===== src/rtl/vga_pkg.sv =====
// Shared VGA timing constants for the 800x600 @ 72 Hz raster.
// pong_graph reuses SCREEN_W/SCREEN_H for its MAX_X/MAX_Y.
package vga_pkg;

  localparam int   DEF_PIX_DIV  = 2;
  localparam int   DEF_H_DISP   = 800;
  localparam int   DEF_H_FP     = 56;
  localparam int   DEF_H_SYNC   = 120;
  localparam int   DEF_H_BP     = 64;
  localparam int   DEF_V_DISP   = 600;
  localparam int   DEF_V_FP     = 37;
  localparam int   DEF_V_SYNC   = 6;
  localparam int   DEF_V_BP     = 23;
  localparam logic DEF_SYNC_POL = 1'b1;

  localparam int H_TOTAL      = DEF_H_DISP + DEF_H_FP + DEF_H_SYNC + DEF_H_BP;
  localparam int V_TOTAL      = DEF_V_DISP + DEF_V_FP + DEF_V_SYNC + DEF_V_BP;
  localparam int H_SYNC_START = DEF_H_DISP + DEF_H_FP;
  localparam int V_SYNC_START = DEF_V_DISP + DEF_V_FP;

  localparam int SCREEN_W = DEF_H_DISP;
  localparam int SCREEN_H = DEF_V_DISP;

  // Half-open window test [lo, hi) used for the sync pulse decode.
  function automatic logic in_window(input int val, input int lo, input int hi);
    return (val >= lo) && (val < hi);
  endfunction

endpackage


===== src/rtl/pix_tick_gen.sv =====
// Pixel clock-enable divider: p_tick is a registered one-clk pulse
// every PIX_DIV board clocks, first asserted on the PIX_DIV-th edge after reset.
module pix_tick_gen
  import vga_pkg::*;
#(
  parameter int PIX_DIV = DEF_PIX_DIV
) (
  input  logic clk,
  input  logic reset,
  output logic p_tick
);

  localparam int DIV_W = (PIX_DIV > 1) ? $clog2(PIX_DIV) : 1;

  logic [DIV_W-1:0] div;
  logic             div_last;

  assign div_last = (int'(div) == PIX_DIV - 1);

  always_ff @(posedge clk or posedge reset) begin
    if (reset) begin
      div    <= '0;
      p_tick <= 1'b0;
    end else begin
      div    <= div_last ? '0 : div + 1'b1;
      p_tick <= div_last;
    end
  end

endmodule


===== src/rtl/vga_timing_gen.sv =====
// VGA raster timing: pixel/line counters plus registered coordinate,
// video_on, sync and frame_tick outputs, all mutually aligned.
module vga_timing_gen
  import vga_pkg::*;
#(
  parameter int   PIX_DIV  = DEF_PIX_DIV,
  parameter int   H_DISP   = DEF_H_DISP,
  parameter int   H_FP     = DEF_H_FP,
  parameter int   H_SYNC   = DEF_H_SYNC,
  parameter int   H_BP     = DEF_H_BP,
  parameter int   V_DISP   = DEF_V_DISP,
  parameter int   V_FP     = DEF_V_FP,
  parameter int   V_SYNC   = DEF_V_SYNC,
  parameter int   V_BP     = DEF_V_BP,
  parameter logic SYNC_POL = DEF_SYNC_POL
) (
  input  logic        clk,
  input  logic        reset,
  output logic        p_tick,
  output logic [15:0] pix_x,
  output logic [15:0] pix_y,
  output logic        video_on,
  output logic        hsync,
  output logic        vsync,
  output logic        frame_tick
);

  localparam int H_TOT    = H_DISP + H_FP + H_SYNC + H_BP;
  localparam int V_TOT    = V_DISP + V_FP + V_SYNC + V_BP;
  localparam int HS_START = H_DISP + H_FP;
  localparam int HS_END   = HS_START + H_SYNC;
  localparam int VS_START = V_DISP + V_FP;
  localparam int VS_END   = VS_START + V_SYNC;
  localparam int H_W      = $clog2(H_TOT);
  localparam int V_W      = $clog2(V_TOT);

  logic [H_W-1:0] h;
  logic [V_W-1:0] v;
  logic           h_last;
  logic           v_last;

  pix_tick_gen #(
    .PIX_DIV(PIX_DIV)
  ) u_pix_tick (
    .clk   (clk),
    .reset (reset),
    .p_tick(p_tick)
  );

  assign h_last = (int'(h) == H_TOT - 1);
  assign v_last = (int'(v) == V_TOT - 1);

  always_ff @(posedge clk or posedge reset) begin
    if (reset) begin
      h <= '0;
      v <= '0;
    end else if (p_tick) begin
      if (h_last) begin
        h <= '0;
        v <= v_last ? '0 : v + 1'b1;
      end else begin
        h <= h + 1'b1;
      end
    end
  end

  // Outputs trail the counters by one clk; frame_tick fires on the step
  // from the last visible line into the first blanking line.
  always_ff @(posedge clk or posedge reset) begin
    if (reset) begin
      pix_x      <= '0;
      pix_y      <= '0;
      video_on   <= 1'b0;
      hsync      <= ~SYNC_POL;
      vsync      <= ~SYNC_POL;
      frame_tick <= 1'b0;
    end else begin
      pix_x      <= 16'(h);
      pix_y      <= 16'(v);
      video_on   <= (int'(h) < H_DISP) && (int'(v) < V_DISP);
      hsync      <= in_window(int'(h), HS_START, HS_END) ? SYNC_POL : ~SYNC_POL;
      vsync      <= in_window(int'(v), VS_START, VS_END) ? SYNC_POL : ~SYNC_POL;
      frame_tick <= p_tick && h_last && (int'(v) == V_DISP - 1);
    end
  end

endmodule

===== config.mk =====
export PLATFORM = ihp-sg13g2
export DESIGN_NAME = vga_timing_gen
export DESIGN_NICKNAME = d
export VERILOG_FILES = /design/src/rtl/vga_pkg.sv /design/src/rtl/pix_tick_gen.sv /design/src/rtl/vga_timing_gen.sv
export SDC_FILE = /design/constraint.sdc
export NUM_CORES = 1
export LEC_CHECK = 0
export BUFFER_PORTS_ARGS = -buffer_cell sg13g2_buf_1
export CAP_MARGIN = 20
export CORE_MARGIN = 18
export CORE_UTILIZATION = 35
export DETAILED_ROUTE_END_ITERATION = 12
export GPL_TIMING_DRIVEN = 0
export HOLD_SLACK_MARGIN = 0.05
export PLACE_DENSITY = 0.68
export SLEW_MARGIN = 20
export SYNTH_ARGS = -nofsm -noshare
export SYNTH_HDL_FRONTEND = slang
export SYNTH_SLANG_ARGS = --single-unit

===== constraint.sdc =====
create_clock -name clk -period 3.2 [get_ports clk]
set_input_delay 0.48 -clock clk [delete_from_list [all_inputs] [get_ports clk]]
set_output_delay 0.48 -clock clk [all_outputs]
set_load 0.1 [all_outputs]

===== ihp-sg13g2_excerpts/config.mk =====
# Some lines of ihp-sg13g2/config.mk
# The design's config.mk overrides what is set with ?=.
export DONT_USE_CELLS += \
sg13g2_lgcp_1 \
sg13g2_sighold \
sg13g2_slgcp_1 \
sg13g2_dfrbp_2
export IO_PLACER_V ?= Metal2
export IO_PLACER_H ?= Metal3
export CORE_MARGIN ?= 17.5
export PLACE_DENSITY ?= 0.65
export MIN_ROUTING_LAYER    ?= Metal2
export MAX_ROUTING_LAYER    ?= Metal5

===== ihp-sg13g2_excerpts/tech.lef =====
# Some lines of ihp-sg13g2/lef/sg13g2_tech.lef
LAYER Metal2
  TYPE ROUTING ;
  DIRECTION VERTICAL ;
  PITCH 0.48 ;
  WIDTH 0.20 ;
END Metal2
LAYER Metal3
  TYPE ROUTING ;
  DIRECTION HORIZONTAL ;
  PITCH 0.42 ;
  WIDTH 0.20 ;
END Metal3
LAYER Metal4
  TYPE ROUTING ;
  DIRECTION VERTICAL ;
  PITCH 0.48 ;
  WIDTH 0.20 ;
END Metal4
LAYER Metal5
  TYPE ROUTING ;
  DIRECTION HORIZONTAL ;
  PITCH 0.42 ;
  WIDTH 0.20 ;
END Metal5
# Some lines of ihp-sg13g2/lef/sg13g2_stdcell.lef
SITE CoreSite
  CLASS CORE ;
  SIZE 0.48 BY 3.78 ;
END CoreSite

===== ihp-sg13g2_excerpts/setRC.tcl =====
# Some lines of ihp-sg13g2/setRC.tcl
# Resistance in kohm and capacitance in pF, per um of wire. Final timing uses extracted values instead.
set_layer_rc -layer Metal2 -resistance 2.53519E-03 -capacitance 1.69121E-04
set_layer_rc -layer Metal3 -resistance 1.54329E-03 -capacitance 1.82832E-04
set_layer_rc -layer Metal4 -resistance 6.31424E-04 -capacitance 1.66454E-04
set_layer_rc -layer Metal5 -resistance 6.84051E-04 -capacitance 8.57431E-05
set_wire_rc -signal -resistance 2.07259E-03 -capacitance 1.73072E-04
set_wire_rc -clock -resistance 2.48603E-03 -capacitance 1.44812E-04

===== ihp-sg13g2_excerpts/cells.lib =====
/* Parts of the Liberty data used for synthesis and timing (excerpt, values as in the source).
   Cells: for some kinds of gate, the type with the most instances after synthesis (run 1). Some
   cells of the worst setup path after synthesis (run 1) are included. Some of that path's arcs have
   their delay table, with only the index points near the path's slews and loads. Of an arc's
   conditions, only those that set its delay on the path are kept. Everything else is left out. */
/* ihp-sg13g2/lib/sg13g2_stdcell_typ_1p20V_25C.lib */
library (sg13g2_stdcell_typ_1p20V_25C) {
  delay_model : table_lookup;
  capacitive_load_unit (1,pf);
  leakage_power_unit : "1pW";
  time_unit : "1ns";
  voltage_unit : "1V";
  nom_temperature : 25;
  nom_voltage : 1.2;
  operating_conditions (sg13g2_stdcell_typ_1p20V_25C) {
    process : 1;
    temperature : 25;
    voltage : 1.2;
  }
  lu_table_template (TIMING_DELAY_7x7ds1) {
    variable_1 : input_net_transition;
    variable_2 : total_output_net_capacitance;
  }
  cell (sg13g2_buf_1) {
    area : 7.2576;
    cell_leakage_power : 110.317;
    pin (X) {
      direction : "output";
      function : "A";
      max_capacitance : 0.3;
    }
    pin (A) {
      direction : "input";
      capacitance : 0.00226339;
      rise_capacitance : 0.00229273;
      fall_capacitance : 0.00223405;
    }
  }
  cell (sg13g2_dfrbpq_1) {
    area : 48.9888;
    cell_leakage_power : 510.516;
    pin (Q) {
      direction : "output";
      function : "IQ";
      max_capacitance : 0.3;
      timing () {
        related_pin : "CLK";
        timing_sense : non_unate;
        timing_type : rising_edge;
        cell_rise (TIMING_DELAY_7x7ds1) {
          index_1 ("0.0186, 0.0966, 0.174");
          index_2 ("0.108, 0.18");
          values ( \
            "0.456284, 0.655461", \
            "0.494267, 0.693571", \
            "0.519756, 0.718981" \
          );
        }
      }
    }
    pin (CLK) {
      direction : "input";
      capacitance : 0.00276968;
      rise_capacitance : 0.00296935;
      fall_capacitance : 0.00253673;
    }
    pin (D) {
      direction : "input";
      capacitance : 0.00141962;
      rise_capacitance : 0.00140953;
      fall_capacitance : 0.00142972;
    }
    pin (RESET_B) {
      direction : "input";
      capacitance : 0.00508666;
      rise_capacitance : 0.00509659;
      fall_capacitance : 0.00507838;
    }
    ff (IQ,IQN) {
      clear : "RESET_B'";
      clocked_on : "CLK";
      next_state : "D";
    }
  }
  cell (sg13g2_nand4_1) {
    area : 10.8864;
    pin (Y) {
      direction : "output";
      function : "!(A*B*C*D)";
      max_capacitance : 0.3;
      timing () {
        related_pin : "C";
        timing_sense : negative_unate;
        timing_type : combinational;
        cell_fall (TIMING_DELAY_7x7ds1) {
          index_1 ("0.174, 0.3294");
          index_2 ("0.001, 0.0234");
          values ( \
            "0.122763, 0.31317", \
            "0.149237, 0.359991" \
          );
        }
      }
    }
    pin (A) {
      direction : "input";
      capacitance : 0.00287103;
      rise_capacitance : 0.00290247;
      fall_capacitance : 0.00283958;
    }
    pin (B) {
      direction : "input";
      capacitance : 0.00301034;
      rise_capacitance : 0.00310698;
      fall_capacitance : 0.00291369;
    }
    pin (C) {
      direction : "input";
      capacitance : 0.00302907;
      rise_capacitance : 0.00313842;
      fall_capacitance : 0.00291972;
    }
    pin (D) {
      direction : "input";
      capacitance : 0.00299934;
      rise_capacitance : 0.00312127;
      fall_capacitance : 0.00287742;
    }
  }
  cell (sg13g2_nor3_2) {
    area : 16.3296;
    pin (Y) {
      direction : "output";
      function : "!(A+B+C)";
      max_capacitance : 0.6;
      timing () {
        related_pin : "C";
        timing_sense : negative_unate;
        timing_type : combinational;
        cell_rise (TIMING_DELAY_7x7ds1) {
          index_1 ("0.0966, 0.174, 0.3294, 0.6408");
          index_2 ("0.001, 0.0468");
          values ( \
            "0.0695274, 0.282839", \
            "0.0837911, 0.313448", \
            "0.103388, 0.372808", \
            "0.131708, 0.469908" \
          );
        }
      }
    }
    pin (A) {
      direction : "input";
      capacitance : 0.00575969;
      rise_capacitance : 0.00569391;
      fall_capacitance : 0.00582547;
    }
    pin (B) {
      direction : "input";
      capacitance : 0.0057518;
      rise_capacitance : 0.00575015;
      fall_capacitance : 0.00575344;
    }
    pin (C) {
      direction : "input";
      capacitance : 0.00557185;
      rise_capacitance : 0.00574315;
      fall_capacitance : 0.00540054;
    }
  }
  cell (sg13g2_xnor2_1) {
    area : 14.5152;
    cell_leakage_power : 194.767;
    pin (Y) {
      direction : "output";
      function : "!(A^B)";
      max_capacitance : 0.3;
      timing () {
        related_pin : "B";
        timing_sense : positive_unate;
        timing_type : combinational;
        when : "A";
        cell_fall (TIMING_DELAY_7x7ds1) {
          index_1 ("0.0966, 0.174");
          index_2 ("0.001, 0.0234, 0.039");
          values ( \
            "0.103958, 0.197621, 0.261463", \
            "0.124748, 0.219568, 0.283388" \
          );
        }
      }
    }
    pin (A) {
      direction : "input";
      capacitance : 0.00562179;
      rise_capacitance : 0.00565498;
      fall_capacitance : 0.0055886;
    }
    pin (B) {
      direction : "input";
      capacitance : 0.00508831;
      rise_capacitance : 0.00510961;
      fall_capacitance : 0.00506701;
    }
  }
}

* Word-level counts from Yosys, hierarchy flattened
Index checks and enable logic that the tools add are counted.
** Word-level totals
- Bits in registers :: 48
- Output and inout port bits :: 37
- Logic and storage cells :: 33
- Input port bits :: 2
** Operators by class
- Mux-type cells :: 5
- $lt $le $gt $ge :: 6
- $add $sub $neg :: 3
- Reductions and logical operators :: 6
- Equal/unequal tests :: 3
** Operators by type and width (number)
- 11-bit by 10-bit < comparator with 1-bit output, second input constant :: 2
- 10-bit == test, second input constant :: 2
- 10-bit < comparator, second input constant :: 2
- 11-bit by 1-bit adder with 11-bit output, second input constant :: 1
- 11-bit == test, second input constant :: 1
- 11-bit by 10-bit greater-or-equal comparator with 1-bit output, second input constant :: 1
- 11-bit 2-to-1 mux :: 1
- 10-bit by 1-bit adder with 10-bit output, second input constant :: 1
- 10-bit greater-or-equal comparator, second input constant :: 1
- 10-bit 2-to-1 mux :: 1
- 1-bit logical AND :: 5
- 1-bit 2-to-1 mux :: 3
- 2-bit AND reduction :: 1
- 1-bit adder, second input constant :: 1

* Longest topological paths before layout
Gate-level depths: netlist (run 1).
- Word-level depth :: 3
- Depth in mapped cells :: 5
- Mapped depth without buffers :: 4

* Modules after synthesis
A second synthesis (run 1) with hierarchy kept.
** Unflattened totals
- Cells, all modules :: 155
- Area, all modules :: 3416.5 um^2
** By module, submodules not included
- vga_timing_gen :: instances 1, cells an instance 151, sequential area each 2253.5 um^2, area an instance 3304.0 um^2
- pix_tick_gen :: instances 1, cells an instance 4, sequential area each 98.0 um^2, area an instance 112.5 um^2

* Least setup slack after synthesis (run 1)
Ideal clock, no wire load.
- Kind :: reg2reg
- Start point :: register u_pix_tick.p_tick
- End point :: register v[8]
- Path buffers :: 0
- Data required time :: 3.077 ns
- Arrival time :: 1.300 ns
- Stages on the path, launching flop included :: 5
- Setup slack :: 1.777 ns
- Path through :: dfrbpq_1 nand4_1 nor3_2 nand4_1 xnor2_1
** On the way
- Longest elaborated chain between the ends :: 1
** Ends and longest elaborated chain
- start: declaration :: RTL line pix_tick_gen.sv:10 : output logic p_tick
- start signal: assignment :: RTL line pix_tick_gen.sv:26 : p_tick <= div_last;
- 2-bit AND reduction (no line)
- end signal: assignment :: RTL line vga_timing_gen.sv:60 : v <= v_last ? '0 : v + 1'b1;
- end: declaration :: RTL line vga_timing_gen.sv:38 : logic [V_W-1:0] v;
No other way between the ends.
A chain may end at the register's enable or synchronous reset.

* Final worst setup path (run 1)
- Start point :: register h[6]
- End point :: register v[3]
** On the way
- Longest elaborated chain between the ends :: 2
** Ends and longest elaborated chain
- start: declaration :: RTL line vga_timing_gen.sv:37 : logic [H_W-1:0] h;
- start signal: assignment :: RTL line vga_timing_gen.sv:62 : h <= h + 1'b1;
- 11-bit == test :: RTL line vga_timing_gen.sv:50 : assign h_last = (int'(h) == H_TOT - 1);
- 2-bit AND reduction (no line)
No other way between the ends.

* Use of the excerpt's cells after synthesis (run 1)
** Instances and area
- dfrbpq_1 :: number 48, area of all instances 2351.5 um^2
- xnor2_1 :: number 12, area of all instances 174.2 um^2
- buf_1 :: number 12, area of all instances 87.1 um^2
- nand4_1 :: number 10, area of all instances 108.9 um^2
- nor3_2 :: number 2, area of all instances 32.7 um^2
- types not in the excerpt (23) :: number 78, area of all instances 751.0 um^2
- all cells :: number 162, area of all instances 3505.3 um^2

* Cell delays on the worst setup path before layout (run 1)
Ideal clock, no wire load.
** Launch
- Kind :: reg2reg
- Launch clock arrival :: 0.0000 ns
** Arc by arc
- dfrbpq_1 :: pins CLK->Q, edges rise->rise, slew at the input 0.0000 ns, load capacitance 0.1171 pF, cell delay 0.4724 ns
- nand4_1 :: pins D->Y, edges rise->fall, slew at the input 0.4788 ns, load capacitance 0.0142 pF, cell delay 0.2977 ns
- nor3_2 :: pins C->Y, edges fall->rise, slew at the input 0.2200 ns, load capacitance 0.0311 pF, cell delay 0.2483 ns
- nand4_1 :: pins C->Y, edges rise->fall, slew at the input 0.2459 ns, load capacitance 0.0051 pF, cell delay 0.1713 ns
- xnor2_1 :: pins B->Y, edges fall->fall, slew at the input 0.1126 ns, load capacitance 0.0014 pF, cell delay 0.1100 ns
** At the end point
- Arrival time :: 1.2997 ns
- Data required time :: 3.0770 ns
- Setup slack :: 1.7773 ns

==> results of run 1 <==
## routing by layer
layer	global-route usage	vias up
Metal1	-	699
Metal2	0.1114	563
Metal3	0.06508	10
Metal4	0	2
Metal5	0	-
## flip-flops by register name, indices dropped and copies added, names as in the netlist
signal and cells:
hsync 1, pix_y 10, u_pix_tick.div 1, h 11
u_pix_tick.p_tick 1, video_on 1, frame_tick 1, vsync 1
pix_x 11, v 10
## power breakdown
group / switching [mW] / internal (mW)
Combinational: 0.0340 / 0.00377
Clock: 0.121 / 0.103
Sequential: 0 / 0.796
## cells by family (layout without fill, tap and decap cells)
family	count (synthesis)	count (layout)	share of synthesized area
simple gates	58	58	0.1641
flops	48	48	0.6708
buf+inv	22	69	0.04037
compound gates	17	17	0.05431
xor+xnor	14	14	0.05797
mux	2	2	0.01035
other cells	1	11	0.002070
## worst paths after layout
check,from,cells after the start,to
min in group asynchronous,reset,4,h[10]
max in group asynchronous,reset,5,pix_x[2]
min reg2reg,u_pix_tick.div,0,u_pix_tick.p_tick
min,u_pix_tick.div,0,u_pix_tick.p_tick
max reg2reg,h[6],7,v[3]
max,h[6],7,v[3]
## cells in the final DEF, fill, tap and decap left out, types with 3 or more instances in the layout
master / netlist / layout
nand2_1: 7 / 7
o21ai_1: 4 / 4
buf_4: 0 / 9
nor3_1: 5 / 5
a21o_1: 5 / 5
nor2_1: 6 / 6
and2_1: 5 / 5
a22oi_1: 4 / 4
tielo: 1 / 11
nand4_1: 10 / 10
nor4_1: 3 / 3
inv_1: 10 / 10
buf_1: 12 / 50
dfrbpq_1: 48 / 48
xnor2_1: 12 / 12
nand3_1: 8 / 8
## area by class of cell
class | count | area [um^2] | area share
tie cells | 11 | 79.83 | 0.02004
repair buffers | 38 | 275.8 | 0.06922
multi-input cells | 91 | 1005 | 0.2523
clock buffers | 9 | 130.6 | 0.03279
plain buffers | 12 | 87.09 | 0.02186
inverters | 10 | 54.43 | 0.01366
flip-flops and latches | 48 | 2351 | 0.5902
## worst max-delay path, delay by kind of cell (launching register included)
kind,cells,cell delay (ps)
simple gates,3,500
buf+inv,3,460
flops,1,180
compound gates,1,120
==> results.json, run 1 <==
{
  "worstHoldPathType": "reg -> reg",
  "critPathMaxStageDelay_ps": 190,
  "run_status": "finished clean",
  "numPortBuffers": 27,
  "dr.pass1.iters": 4,
  "cp_slowest_cell": "or3_1",
  "fin_crit_ps": 1396,
  "setup_violations": 0,
  "rsz0062_at_grt": "false",
  "core-area_um2": 9765,
  "yosysSeqAreaShare": 0.6708,
  "hpwl_mm": 3.896,
  "final_antenna_net_count": 0,
  "dieArea_um2": 18520,
  "clk_transition_reported_paths_ps": 50,
  "powerDensity_nw_per_um2": 265.8,
  "hold_viol_final": 0,
  "io_pins": 39,
  "max_freq_ghz": 0.7164,
  "fin_skew_ps": 11.28,
  "dpl-instance-area_um2": 3854,
  "first_iter_violations": 55,
  "worstPathArrival_ps": 1500,
  "grt_usage": 0.04278,
  "finalCritPeriodShare": 0.4362,
  "post-place-ws_ps": 1824,
  "vias": 1274,
  "avgSynthCellArea_um2": 21.64,
  "grt_pass1_wl_mm": 8.575,
  "final_util": 0.4080,
  "drv_slew": 0,
  "crit_path_frequent_cell": "buf_1",
  "max_cap_viol_count": 0,
  "layout.nets": 223,
  "clkLatencyLatePin_ps": 240,
  "fp.dieH_um": 136.1,
  "ys_ff_latch": 48,
  "synthTopCellsByCount": "48 x dfrbpq_1, 12 x buf_1, 12 x xnor2_1",
  "grt_overflow": 0,
  "synth_ff_type": "dfrbpq_1",
  "synthCells": 162,
  "via_per_inst": 5.817,
  "n_fill_cell": 611,
  "yosysWarnings": 1,
  "r2r_slack_ps": 1800,
  "p_total_mw": 1.059,
  "antenna_cells": 0,
  "path_class": "reg -> reg",
  "cts_setup_buffers": 0,
  "drt-metal2-wl_mm": 2.934,
  "clockBufferDepth": 2,
  "synth_cell_type_count": 28,
  "fp.dieW_um": 136.1,
  "cts_num_sinks": 48,
  "dp.cells": 210,
  "core.rowCount": 26,
  "end_kind": "flop",
  "initial_utilization": 0.3590,
  "wl_metal4_um": 41,
  "tap_cells": 0,
  "cts_tree": "built",
  "fin_setup_tns_ps": 0,
  "ir_drop_uv": 3332,
  "final_area_um2": 3984,
  "top_layer": "Metal5",
  "cts_resized": 0,
  "whs_ps": 213.3,
  "slew_headroom": 0.8210,
  "synth_top_area_cell": "dfrbpq_1",
  "finalNonFillerCells": 219,
  "cts_made_buffers": 9,
  "worst_slack_ps": 1804,
  "synth.most_common_cell": "dfrbpq_1",
  "cp-start-kind": "flop",
  "metal3_length_mm": 2.321,
  "wl_per_cell_um": 24.26,
  "grt_pass1_vias": 1369,
  "cts_hold_buffers": 0,
  "synth_top_area_frac": 0.6708,
  "areaGrowthSynthToFinish_pct": 13.66,
  "grt_max_degree": 9,
  "gp_congestion": 0.4886,
  "finalWirelength_mm": 5.312,
  "tightest_slew_ps": 448.8,
  "antenna_found_initial": 0,
  "drive_gt1_frac": 0.05023,
  "cp.required_ps": 3310,
  "drv_fanout": 0,
  "cts-root-buf": "buf_4",
  "cts_max_level": 3,
  "p_leak_nw": 373.1,
  "drc": 0,
  "synth_area_um2": 3505,
  "crit_chain": "buf_1 > or3_1 > nor4_1 > buf_1 > buf_1 > nand3_1 > a22oi_1",
  "critical_path.max_fanout": 8,
  "synthTopCellsByArea": "dfrbpq_1 67%, xnor2_1 5.0%, nand4_1 3.1%"
}
No activity file was read; power rests on OpenSTA's default activity.
==> run 2, diff against run 1 <==
--- a/config.mk
+++ b/config.mk
@@ -5,6 +5,7 @@
 export SDC_FILE = /design/constraint.sdc
 export NUM_CORES = 1
 export LEC_CHECK = 0
+export ABC_AREA = 1
 export BUFFER_PORTS_ARGS = -buffer_cell sg13g2_buf_1
 export CAP_MARGIN = 20
 export CORE_MARGIN = 18
@@ -12,7 +13,7 @@
 export DETAILED_ROUTE_END_ITERATION = 12
 export GPL_TIMING_DRIVEN = 0
 export HOLD_SLACK_MARGIN = 0.05
-export PLACE_DENSITY = 0.68
+export PLACE_DENSITY = 0.7
 export SLEW_MARGIN = 20
 export SYNTH_ARGS = -nofsm -noshare
 export SYNTH_HDL_FRONTEND = slang
==> constraint.sdc (replaced) <==
create_clock -name clk -period 1.19 [get_ports clk]
set_input_delay 0.1785 -clock clk [delete_from_list [all_inputs] [get_ports clk]]
set_output_delay 0.1785 -clock clk [all_outputs]
set_load 0.1 [all_outputs]
==> results.json, run 2 <==
{
  "antenna_found_initial": 0,
  "tap_cells": 0,
  "hpwl_mm": 4.252,
  "ys_ff_latch": 48,
  "core.rowCount": 26,
  "ir_drop_uv": 4602,
  "avgSynthCellArea_um2": 18.71,
  "n_fill_cell": 620,
  "gp_congestion": 0.5171,
  "synthTopCellsByArea": "dfrbpq_1 64%, nand2_1 4.8%, nor2_1 3.6%",
  "drive_gt1_frac": 0.1423,
  "final-seq-area_um2": 2355,
  "dr.pass1.iters": 4,
  "grt_max_degree": 9,
  "critical-path-top-delay-family": "simple AND/OR/NAND/NOR gates",
  "r2r_end": "v[4]",
  "yosysWarnings": 1,
  "hold_viol_final": 0,
  "p_leak_nw": 375.1,
  "synthCells": 195,
  "worst-path-buf-inv": 3,
  "clkLatencyLatePin_ps": 230,
  "grt_overflow": 0,
  "synth_cell_type_count": 25,
  "synth.most_common_cell": "dfrbpq_1",
  "finalNonFillerCells": 260,
  "max_freq_ghz": 0.9039,
  "crit_start": "u_pix_tick.p_tick",
  "fin_skew_ps": 2.858,
  "cts_num_sinks": 48,
  "antenna_cells": 0,
  "cp.required_ps": 1310,
  "layout_common_cells": "54 x buf_1, 46 x dfrbpq_1, 22 x nand2_1",
  "layout.nets": 257,
  "rsz0062_at_grt": "false",
  "synth_top_area_cell": "dfrbpq_1",
  "via_per_inst": 5.408,
  "initial_utilization": 0.3648,
  "dieArea_um2": 19070,
  "synth_area_um2": 3649,
  "reg2reg_depth": 8,
  "dp.cells": 242,
  "setup_violations": 0,
  "synth_ff_type": "dfrbpq_1",
  "slew_headroom": 0.8288,
  "p_total_mw": 2.919,
  "finalCritPeriodShare": 0.9296,
  "crit_chain": "buf_8 > buf_2 > nand3_1 > buf_4 > nor3_2 > nand3_1 > nand2_1 > nor2_2",
  "fp.dieH_um": 138.1,
  "synthTopCellsByCount": "48 x dfrbpq_1, 24 x nand2_1, 20 x inv_1",
  "grt_pass1_vias": 1460,
  "reg.largest.list": "h: 11 flops, pix_x: 11 flops",
  "wl_per_cell_um": 21.41,
  "core-area_um2": 10000,
  "first_iter_violations": 77,
  "fin_crit_ps": 1106,
  "fin_setup_tns_ps": 0,
  "cp_slowest_cell": "dfrbpq_2",
  "fp.dieW_um": 138.1,
  "crit_path_end": "v[4]",
  "yosysSeqAreaShare": 0.6445,
  "drc": 0,
  "vias": 1406,
  "cts_max_level": 3,
  "grt_pass1_wl_mm": 8.906,
  "multi_input_area_um2": 1060,
  "worstPathArrival_ps": 1230,
  "cp-start-kind": "flop",
  "grt_usage": 0.04296,
  "end_kind": "flop",
  "path_class": "reg -> reg",
  "run_status": "finished clean",
  "tightest_slew_ps": 429.3,
  "finalWirelength_mm": 5.566,
  "whs_ps": 207.9,
  "max_cap_viol_count": 0,
  "path_depth": 8,
  "layout_commonest_cell": "buf_1",
  "powerDensity_nw_per_um2": 690.0,
  "final_area_um2": 4231,
  "worstHoldPathType": "reg -> reg",
  "critPathMaxStageDelay_ps": 200,
  "cts_tree": "built",
  "synth_top_area_frac": 0.6445,
  "r2r_slack_ps": 80,
  "holdPathStages": 0,
  "areaGrowthSynthToFinish_pct": 15.96,
  "cts-root-buf": "buf_4",
  "numPortBuffers": 27,
  "cts_made_buffers": 9,
  "dpl-instance-area_um2": 3993,
  "drv_slew": 0,
  "io_pins": 39,
  "final_antenna_net_count": 0,
  "critical_path.max_fanout": 8,
  "clockBufferDepth": 2,
  "crit_path_frequent_cell": "nand3_1",
  "r2r-start": "u_pix_tick.p_tick",
  "clk_transition_reported_paths_ps": 50,
  "drv_fanout": 0
}
==> run 2: repair_timing <==
item / in CTS / in global routing
setup buffers: 2 / 0
setup endpoints to repair: 6 / 5
hold buffers: 0 / 0
gates resized for setup: 1 / 4
pin swaps: 2 / 0
==> run 2: cells by family (layout without fill, tap and decap cells) <==
| group | count (synthesis) | after routing | synth area share |
|---|---|---|---|
| compound gates | 12 | 12 | 0.03181 |
| xor+xnor | 9 | 9 | 0.03580 |
| buf+inv | 36 | 91 | 0.06713 |
| flops | 48 | 48 | 0.6445 |
| other cells | 1 | 11 | 0.001989 |
| simple gates | 89 | 89 | 0.2188 |
==> run 2: layout make-up <==
type | instances | share of cell area
plain buffers | 12 | 0.02444
clock buffers | 16 | 0.04288
inverters | 24 | 0.03388
multi-input cells | 110 | 0.2504
flip-flops and latches | 48 | 0.5566
tie cells | 11 | 0.01887
repair buffers | 39 | 0.07290
==> run 2: how the worst min path moves through the flow <==
stage | start | endpoint | slack [ps]
after floorplan | v[5] | pix_y[5] | 190
after global placement | v[5] | pix_y[5] | 200
after detailed placement | v[5] | pix_y[5] | 200
after CTS | v[5] | pix_y[5] | 210
after global routing | v[5] | pix_y[5] | 220
final | v[5] | pix_y[5] | 210
==> run 2: layer usage <==
| metal | vias up | track usage | wire, um | part of all wire |
|---|---|---|---|---|
| Metal5 | - | 0 | 0 | 0 |
| Metal4 | 0 | 0 | 96 | 0.017 |
| Metal3 | 20 | 0.06989 | 2581 | 0.46 |
| Metal2 | 610 | 0.1064 | 2889 | 0.52 |
| Metal1 | 776 | - | - | - |
==> run 2: where the power goes <==
group / switching, mW / internal (mW) / total [mW]
clock network: 0.331 / 0.343 / 0.674
logic: 0.0928 / 0.0107 / 0.104
registers: 0 / 2.14 / 2.14
total: 0.423 / 2.50 / 2.92
==> run 2: per-stage QoR <==
step / setup WS (ps) / utilization
2_1_floorplan: 66.67 / -
3_3_place_gp: 105.5 / 0.3921
3_5_place_dp: -59.66 / 0.3993
4_1_cts: 26.19 / 0.4220
5_1_grt: 1.454 / 0.4231
6_report: 83.72 / 0.4231
